**config.mk**
```make
export PLATFORM = ihp-sg13g2
export DESIGN_NAME = flex_counter_proj_flat
export DESIGN_NICKNAME = d
export VERILOG_FILES = /design/src/rtl/flex_counter_proj_if.sv /design/src/rtl/flex_counter_proj.sv /design/src/flat_wrapper.sv
export SDC_FILE = /design/constraint.sdc
export NUM_CORES = 1
export LEC_CHECK = 0
export CAP_MARGIN = 40
export CORE_AREA = 18 18 81 84
export DETAILED_ROUTE_END_ITERATION = 8
export DIE_AREA = 0 0 99 102
export DONT_BUFFER_PORTS = 1
export MAX_ROUTING_LAYER = Metal4
export PLACE_DENSITY = 0.31
export SLEW_MARGIN = 40
export SYNTH_ARGS = -nofsm -noshare
export SYNTH_HDL_FRONTEND = slang
export SYNTH_SLANG_ARGS = --single-unit
```
**constraint.sdc**
```tcl
create_clock -name clk -period 1.4 [get_ports clk]
set_clock_uncertainty 0.2 [all_clocks]
set_input_delay 0.14 -clock clk [delete_from_list [all_inputs] [get_ports clk]]
set_output_delay 0.14 -clock clk [all_outputs]
set_load 0.05 [all_outputs]
```
**src/rtl/flex_counter_proj_if.sv**
```systemverilog
// Control/status bundle for flex_counter_proj: the enable strobe going in and the done flag coming out.
interface flex_counter_proj_if;
  logic count_enable;
  logic done_flag;

  modport master (output count_enable, input done_flag);
  modport slave  (input count_enable, output done_flag);
endinterface

```
**src/rtl/flex_counter_proj.sv**
```systemverilog
// Enable-gated up-counter that flags done while the count sits at NUM_TO_COUNT;
// an enabled edge at the terminal value wraps to 1 so done recurs every NUM_TO_COUNT enabled edges.
module flex_counter_proj #(
    parameter int unsigned NUM_CNT_BITS = 4,
    parameter int unsigned NUM_TO_COUNT = 8
) (
    input logic               clk,
    input logic               rst,
    flex_counter_proj_if.slave cnt_if
);

    if ((NUM_TO_COUNT == 0) ||
        (longint'(NUM_TO_COUNT) >= (longint'(1) << NUM_CNT_BITS))) begin : g_bad_param
        $fatal(1, "flex_counter_proj: NUM_TO_COUNT out of range for NUM_CNT_BITS");
    end

    localparam logic [NUM_CNT_BITS-1:0] TERMINAL = NUM_CNT_BITS'(NUM_TO_COUNT);

    logic [NUM_CNT_BITS-1:0] count_q;
    logic [NUM_CNT_BITS-1:0] count_d;

    always_comb begin
        count_d = count_q;
        if (cnt_if.count_enable) begin
            count_d = (count_q == TERMINAL) ? NUM_CNT_BITS'(1)
                                            : count_q + NUM_CNT_BITS'(1);
        end
    end

    always_ff @(posedge clk or posedge rst) begin
        if (rst) begin
            count_q <= '0;
        end else begin
            count_q <= count_d;
        end
    end

    // Decoded from the register only, so done never follows count_enable combinationally.
    assign cnt_if.done_flag = (count_q == TERMINAL);

endmodule

```
**src/flat_wrapper.sv**
```systemverilog
// flat-port wrapper written by rule: the top's interface ports become plain ports
module flex_counter_proj_flat 
#(
    parameter int unsigned NUM_CNT_BITS = 4,
    parameter int unsigned NUM_TO_COUNT = 8
)
  (clk, rst, cnt_if_count_enable, cnt_if_done_flag);
  flex_counter_proj_if cnt_if_i ();
  input logic clk;
  input logic rst;
  input wire logic [$bits(cnt_if_i.count_enable)-1:0] cnt_if_count_enable;
  output wire logic [$bits(cnt_if_i.done_flag)-1:0] cnt_if_done_flag;
  assign cnt_if_i.count_enable = cnt_if_count_enable;
  assign cnt_if_done_flag = cnt_if_i.done_flag;
  flex_counter_proj #(.NUM_CNT_BITS(NUM_CNT_BITS), .NUM_TO_COUNT(NUM_TO_COUNT)) u_core (.clk(clk), .rst(rst), .cnt_if(cnt_if_i));
endmodule
```
# Yosys cells after proc, flatten, opt, wreduce, memory -nomap -nowiden
# Cells that the tools add are included.
# totals
memories	0
latchBits	0
ramBits	0
mem_bits_ro	0
elab_cells	4
out_inout_bits	1
inputBits	3
regBits	4
# classes
add_sub_neg	1
shifts	0
bitwise	0
mux	1
reduce_logical	0
n_mul	0
n_lt_le_gt_ge	0
n_eq_ne	1
div	0
# op_table
cell	count
4-bit by 1-bit adder with 4-bit output, second input constant	1
4-bit == test, second input constant	1
4-bit 2-to-1 mux	1

# Logic depth before layout (Yosys ltp)
# Gate-level depths: netlist of the first run.
# depth
word_depth	2
depth_mapped	3
mapped_depth_nobuf	3

# Worst setup path before layout of the first run
# OpenSTA, ideal clock, no wires.
# synth_timing
kind	flip-flop to output port
from	register u_core.count_q[0]
to	output cnt_if_done_flag
required_ps	1060
path_stages_with_launch	3
slack_ps	268
arrival_ps	792
path_cell_list	dfrbpq_1 > or2_1 > nor3_1
# synth_via
elab_chain_len	1
# synth_lines
item	line_no	rtl
start, declared	flex_counter_proj.sv:19	logic [NUM_CNT_BITS-1:0] count_q;
start signal, assigned	flex_counter_proj.sv:34	count_q <= count_d;
4-bit == test	flex_counter_proj.sv:39	assign cnt_if.done_flag = (count_q == TERMINAL);
end, declared	flat_wrapper.sv:12	output wire logic [$bits(cnt_if_i.done_flag)-1:0] cnt_if_done_flag;
# No other way between the ends.

# Worst setup path in the final report of the first run
# Same ends and word-level chain as after synthesis.

==> results of run 1 <==
## area by class of cell
type	count	area (µm²)
multi-input combinational	12	129
fill	316	3610
inverter	4	21.8
sequential	4	196
clock buffer	3	27.2
timing repair buffer	2	23.6
## logic make-up after synthesis
group | count (synthesis) | synth area share (%)
DFF | 4 | 56.5
and+or+nand+nor | 7 | 17.8
AOI/OAI and AO/OA | 2 | 6.81
buffers and inverters | 4 | 6.28
xor gates and xnor gates | 3 | 12.6
## through the flow
step                std cells  hold slack (ns)  power, µW  setup slack [ns]
detailed placement         21           0.0212        355             0.390
finish                     25          0.00985        422             0.269
CTS                        25           0.0129        427             0.237
global placement           21           0.0333        357             0.385
floorplan                  20           0.0186        334             0.268
global route               25          0.00653        452             0.202
## where the power goes
| group | switching (µW) | total [µW] | internal (µW) |
|---|---|---|---|
| logic | 39.1 | 81.2 | 42.1 |
| registers | 34.1 | 271 | 237 |
| clock network | 27.4 | 69.4 | 41.7 |
## worst max-delay path by stage
stage / startpoint / endpoint / slack, ns / depth (start not counted)
after CTS: u_core.count_q[0] / cnt_if_done_flag / 0.24 / 3
after detailed placement: u_core.count_q[0] / cnt_if_done_flag / 0.39 / 3
after global placement: u_core.count_q[0] / cnt_if_done_flag / 0.39 / 3
after floorplan: u_core.count_q[0] / cnt_if_done_flag / 0.27 / 2
final: u_core.count_q[0] / cnt_if_done_flag / 0.27 / 3
after global routing: u_core.count_q[0] / cnt_if_done_flag / 0.20 / 3
## per-layer routing
metal	share of wire [%]	vias up	GRT usage, %
Metal1	-	79	-
Metal2	51	47	2.26
Metal3	49	0	1.75
Metal4	0	0	0
Metal5	0	-	-
## placed cells by master, fill, tap and decap left out, types with 2 or more instances in the layout
| cell type | Yosys | routed |
|---|---|---|
| xnor2_1 | 2 | 2 |
| dfrbpq_1 | 4 | 4 |
| buf_2 | 0 | 3 |
| inv_1 | 4 | 4 |
| nor2_1 | 2 | 2 |
## worst register-to-register path, delay by kind of cell, from the launching register on
kind,cells,stage delay (ns)
AO/OA/AOI/OAI,2,0.22
AND/OR/NAND/NOR,1,0.11
flip-flops,1,0.22
## what timing repair did
item | CTS | global route
setup buffers | 0 | 0
setup endpoints to repair | 0 | 0
hold endpoints to repair | 3 | 0
hold buffers | 1 | 0
resized for setup | 0 | 0
==> out/metrics.yaml, run 1 <==
worstReg2RegEnd: "u_core.count_q[3]"
hold_class: "input port to asynchronous set/reset pin"
clock_path_buffers: 2
status: "finished, final reports clean"
maxCapViolations: 0
die_area_um2: 10100
rr_worst_depth: 3
r2r_slack_ns: 0.51
post-route-period-util_pct: 80.8
drv_fanout: 0
synth_area_per_cell_um2: 17.3
num_vias: 126
clkLatencyLatePin_ns: 0.14
cp_slowest_cell: "buf_1"
yosysTopAreaCellShare_pct: 56.5
ys_top_cells_by_area: "dfrbpq_1 (57%), xnor2_1 (8.4%), inv_1 (6.3%)"
die_y_um: 102
setup_viol: 0
hold_viol_final: 0
grtUsageTotal_pct: 1.37
p_per_area_nw_per_um2: 1060
largest_reg_flops: 4
taps: 0
ant_nets: 0
power_leakage_uw: 0.224
design_area_um2: 397
cts_tree: "built"
cts_sinks: 4
reg_top3: "u_core.count_q: 4 flops"
firstDrtPassIters: 3
finalSetupTns_ns: 0
routabilityCongestion: 0.569
syn-num-nets: 23
rows: 17
wl_metal2_um: 279
routed_wl_um: 544
timing.rr.start: "u_core.count_q[0]"
cpPeakStageDelay_ns: 0.23
die_w_um: 99
vias_per_cell: 5.04
synth_area_um2: 347
ys_seq_area_share_pct: 56.5
top_register: "u_core.count_q"
yosys.area.top_type: "dfrbpq_1"
tightestPinTransition_ns: 0.222
synthToLayoutAreaGrowth_pct: 14.7
crit_type: "flop to output pin"
yosysWarnings: 1
grt_pass1_wl_um: 907
crit_arrival_ns: 0.79
start_util_pct: 8.64
finish.utilization_pct: 9.91
dpl_cell_area_um2: 354
cts_max_level: 1
critPathMaxFanout: 5
drive_above_1_share_pct: 12.0
metal4_length_um: 0
cts_buffers: 3
overflow: 0
path_clk_slew_ns: 0.03
synthTopCellsByCount: "dfrbpq_1 (4), inv_1 (4), nor2_1 (2), xnor2_1 (2)"
synth_cell_types: 12
crit_chain: "or2_1, nor3_1, buf_1"
worstSetupEndpointType: "output pin"
layout.nets: 30
max_slew_margin_pct: 91.2
post_drt_wl_per_cell_um: 21.8
path_delay_family: "buffers and inverters"
diodes: 0
drv_slew: 0
pin_count: 4
required_ns: 1.06
drcViolationCount: 0
fmax_ghz: 0.884
wl_metal3_um: 265
syn_inst: 20
ir_drop_mv: 1.77
cp-start-kind: "flop"
rsz0062_at_grt: "no"
antenna_found_initial: 0
coreArea_um2: 4010
root_buffer: "buf_2"
grt_pass1_vias: 149
crit_buf_inv: 1
yosys_register_bits: 4
drt_iter0_markers: 15
grt_max_degree: 6
numPortBuffers: 0
finalCriticalPeriod_ns: 1.13
synth_ff_type: "dfrbpq_1"
Power figures use the tool's default switching activity.
==> run 2: changes to the inputs <==
--- a/config.mk
+++ b/config.mk
@@ -5,13 +5,14 @@
 export SDC_FILE = /design/constraint.sdc
 export NUM_CORES = 1
 export LEC_CHECK = 0
+export ABC_AREA = 1
 export CAP_MARGIN = 40
 export CORE_AREA = 18 18 81 84
 export DETAILED_ROUTE_END_ITERATION = 8
 export DIE_AREA = 0 0 99 102
 export DONT_BUFFER_PORTS = 1
 export MAX_ROUTING_LAYER = Metal4
-export PLACE_DENSITY = 0.31
+export PLACE_DENSITY = 0.32
 export SLEW_MARGIN = 40
 export SYNTH_ARGS = -nofsm -noshare
 export SYNTH_HDL_FRONTEND = slang
==> constraint.sdc (replaced) <==
create_clock -name clk -period 1.05 [get_ports clk]
set_clock_uncertainty 0.2 [all_clocks]
set_input_delay 0.105 -clock clk [delete_from_list [all_inputs] [get_ports clk]]
set_output_delay 0.105 -clock clk [all_outputs]
set_load 0.05 [all_outputs]
==> run 2 against run 1 <==
Sequential cell count stayed put. Via count up 18%. Design area grew 17%. Worst hold slack gained 0.083 ns. Utilization grew 1.7 points. Critical endpoint is now u_core.count_q[0]. Highest routed layer unchanged.
==> out/metrics.yaml, run 2 <==
cts_sinks: 4  # unchanged
finalSetupTns_ns: 0  # unchanged
finalCriticalPeriod_ns: 1.01
die_y_um: 102  # unchanged
top_register: "u_core.count_q"  # unchanged
post-route-period-util_pct: 95.8
hold_viol_final: 0  # unchanged
post_drt_wl_per_cell_um: 18.7  # was 21.8 µm
tightestPinTransition_ns: 0.111  # was 0.222 ns
path_clk_slew_ns: 0.03  # about the same
rsz0062_at_grt: "no"  # unchanged
grt_max_degree: 5  # was 6
worstSetupEndpointType: "flop"  # was output pin
root_buffer: "buf_2"  # unchanged
synthTopCellsByCount: "dfrbpq_1 (4), nand2_2 (4), nor2_1 (2), nor2b_2 (2), xor2_1 (2)"  # was dfrbpq_1 (4), inv_1 (4), nor2_1 (2), xnor2_1 (2)
numPortBuffers: 0  # unchanged
metal4_length_um: 0  # unchanged
cp-start-kind: "flop"  # unchanged
max_slew_margin_pct: 95.6  # was 91.2%
routed_wl_um: 542  # was 544 µm
worstHoldPathCells: 2
power_uw: 635  # was 422 µW
synth_area_per_cell_um2: 17.1  # was 17.3 µm²
synth_cell_types: 13  # was 12
diodes: 0  # unchanged
crit_arrival_ns: 0.82  # was 0.79 ns
die_area_um2: 10100  # unchanged
firstDrtPassIters: 2  # was 3
yosys.area.top_type: "dfrbpq_1"  # unchanged
ys_seq_area_share_pct: 52.2  # was 56.5%
timing.rr.start: "u_core.count_q[0]"  # unchanged
antenna_found_initial: 0  # unchanged
maxCapViolations: 0  # unchanged
die_w_um: 99  # unchanged
p_per_area_nw_per_um2: 1370  # was 1060 nW/µm²
clkLatencyLatePin_ns: 0.13  # was 0.14 ns
synthToLayoutAreaGrowth_pct: 23.7  # was 14.7%
place_ws_ns: 0.147  # was 0.390 ns
final_cell_mix: "nand2_2 (4), dfrbpq_1 (4), buf_2 (3)"  # was inv_1 (4), dfrbpq_1 (4), buf_2 (3)
status: "finished, final reports clean"  # unchanged
power_leakage_uw: 0.222  # was 0.224 µW
cts_buffers: 3  # unchanged
clock_path_buffers: 2  # unchanged
hold_start: "cnt_if_count_enable"
reg_top3: "u_core.count_q: 4 flops"  # unchanged
synth_area_um2: 376  # was 347 µm²
grt_pass1_wl_um: 1080  # was 907 µm
drv_fanout: 0  # unchanged
yosys_register_bits: 4  # unchanged
top_layer: "Metal3"  # unchanged
taps: 0  # unchanged
dp_hpwl_um: 430
pin_count: 4  # unchanged
required_ns: 0.87  # was 1.06 ns
wl_metal2_um: 334  # was 279 µm
vias_per_cell: 5.14  # was 5.04
ant_nets: 0  # unchanged
num_vias: 149  # was 126
layout.nets: 34  # was 30
drcViolationCount: 0  # unchanged
ir_drop_mv: 4.96  # was 1.77 mV
startpoint: "u_core.count_q[0]"  # unchanged
yosysWarnings: 1  # unchanged
setup_viol: 0  # unchanged
overflow: 0  # unchanged
grtUsageTotal_pct: 1.47  # was 1.37%
drt_iter0_markers: 11  # was 15
drive_above_1_share_pct: 41.4  # was 12.0%
grt_pass1_vias: 177  # was 149
largest_reg_flops: 4  # unchanged
ys_top_cells_by_area: "dfrbpq_1 (52%), nand2_2 (12%), xor2_1 (7.7%)"  # was dfrbpq_1 (57%), xnor2_1 (8.4%), inv_1 (6.3%)
rr_worst_depth: 2  # was 3
start_util_pct: 9.37  # was 8.64%
cts_max_level: 1  # unchanged
hold_class: "input port to flop"  # was input port to asynchronous set/reset pin
coreArea_um2: 4010  # unchanged
rows: 17  # unchanged
synth_ff_type: "dfrbpq_1"  # unchanged
syn_inst: 22  # was 20
worst_slack_ns: 0.0440  # was 0.269 ns
routabilityCongestion: 0.544  # was 0.569
cts_tree: "built"  # unchanged
drv_slew: 0  # unchanged
crit_type: "flop to flop"  # was flop to output pin
syn-num-nets: 25  # was 23
yosysTopAreaCellShare_pct: 52.2  # was 56.5%
fmax_ghz: 0.994
critPathMaxFanout: 3  # was 5
wl_metal3_um: 207  # was 265 µm
[run 2: cell types whose count changed after synthesis, sizes merged]
cell,previous run,this run
a21oi,0,1
a221oi,1,0
and2,0,1
and3,1,0
inv,4,2
nand2,1,5
nand2b,0,1
nor2,2,3
nor2b,0,2
nor3,1,0
o21ai,1,0
or2,1,0
xnor2,2,0
xor2,1,2
[run 2: timing repair]
item | 4_1_cts | 5_1_grt
hold buffers | 3 | 0
resized for setup | 1 | 2
gates cloned | 0 | 0
setup buffers | 0 | 0
setup endpoints to repair | 1 | 2
endpoints found under the hold margin | 8 | 0
pin swaps | 0 | 0
[run 2: metrics by stage]
step | utilization [%] | cells | cell area (µm²) | hold slack [ns]
final | 11.6 | 29 | 464 | 0.0924
after global routing | 11.6 | 29 | 464 | 0.111
after CTS | 11.5 | 29 | 461 | 0.122
after detailed placement | 9.55 | 23 | 383 | -0.00993
after global placement | 9.55 | 23 | 383 | -0.00556
after floorplan | - | 22 | 376 | -0.0188
[run 2: logic make-up (layout without fill, tap and decap cells)]
family / after synthesis / count (layout) / share of synthesized area (%)
AND/OR/NAND/NOR: 13 / 13 / 34.3
buffers and inverters: 2 / 9 / 3.38
flip-flops: 4 / 4 / 52.2
XOR/XNOR: 2 / 2 / 7.73
AO/OA/AOI/OAI: 1 / 1 / 2.42
[run 2: per-layer routing]
layer,vias to the layer above,GRT usage (%)
Metal1,84,-
Metal3,0,1.56
Metal2,65,2.82
Metal5,-,-
Metal4,0,0
[run 2: area by class of cell]
type,count,area (µm²)
Clock buffer,3,27.2
Fill cell,308,3550
Inverter,2,12.7
Multi-Input combinational cell,16,167
Sequential cell,4,196
Timing Repair Buffer,4,61.7
[run 2: worst paths after layout]
path / endpoint / slack (ns)
worst max-delay path: u_core.count_q[0] / 0.04
worst min-delay path: u_core.count_q[1] / 0.09
worst max register to register: u_core.count_q[0] / 0.04
worst min register to register: u_core.count_q[2] / 0.12
max in group asynchronous: u_core.count_q[0] / 0.27
min in group asynchronous: u_core.count_q[2] / 0.36
[run 2: power breakdown]
group	switching [µW]	internal [µW]	total (µW)
registers	47.7	311	358
clock network	37.0	55.7	92.8
logic	82.6	101	184
total	167	468	635
[run 2: critical path, stage by stage (launching register included)]
cell and delay, ns:
dfrbpq_1 0.22, xor2_1 0.11, dlygate4sd3_1 0.36
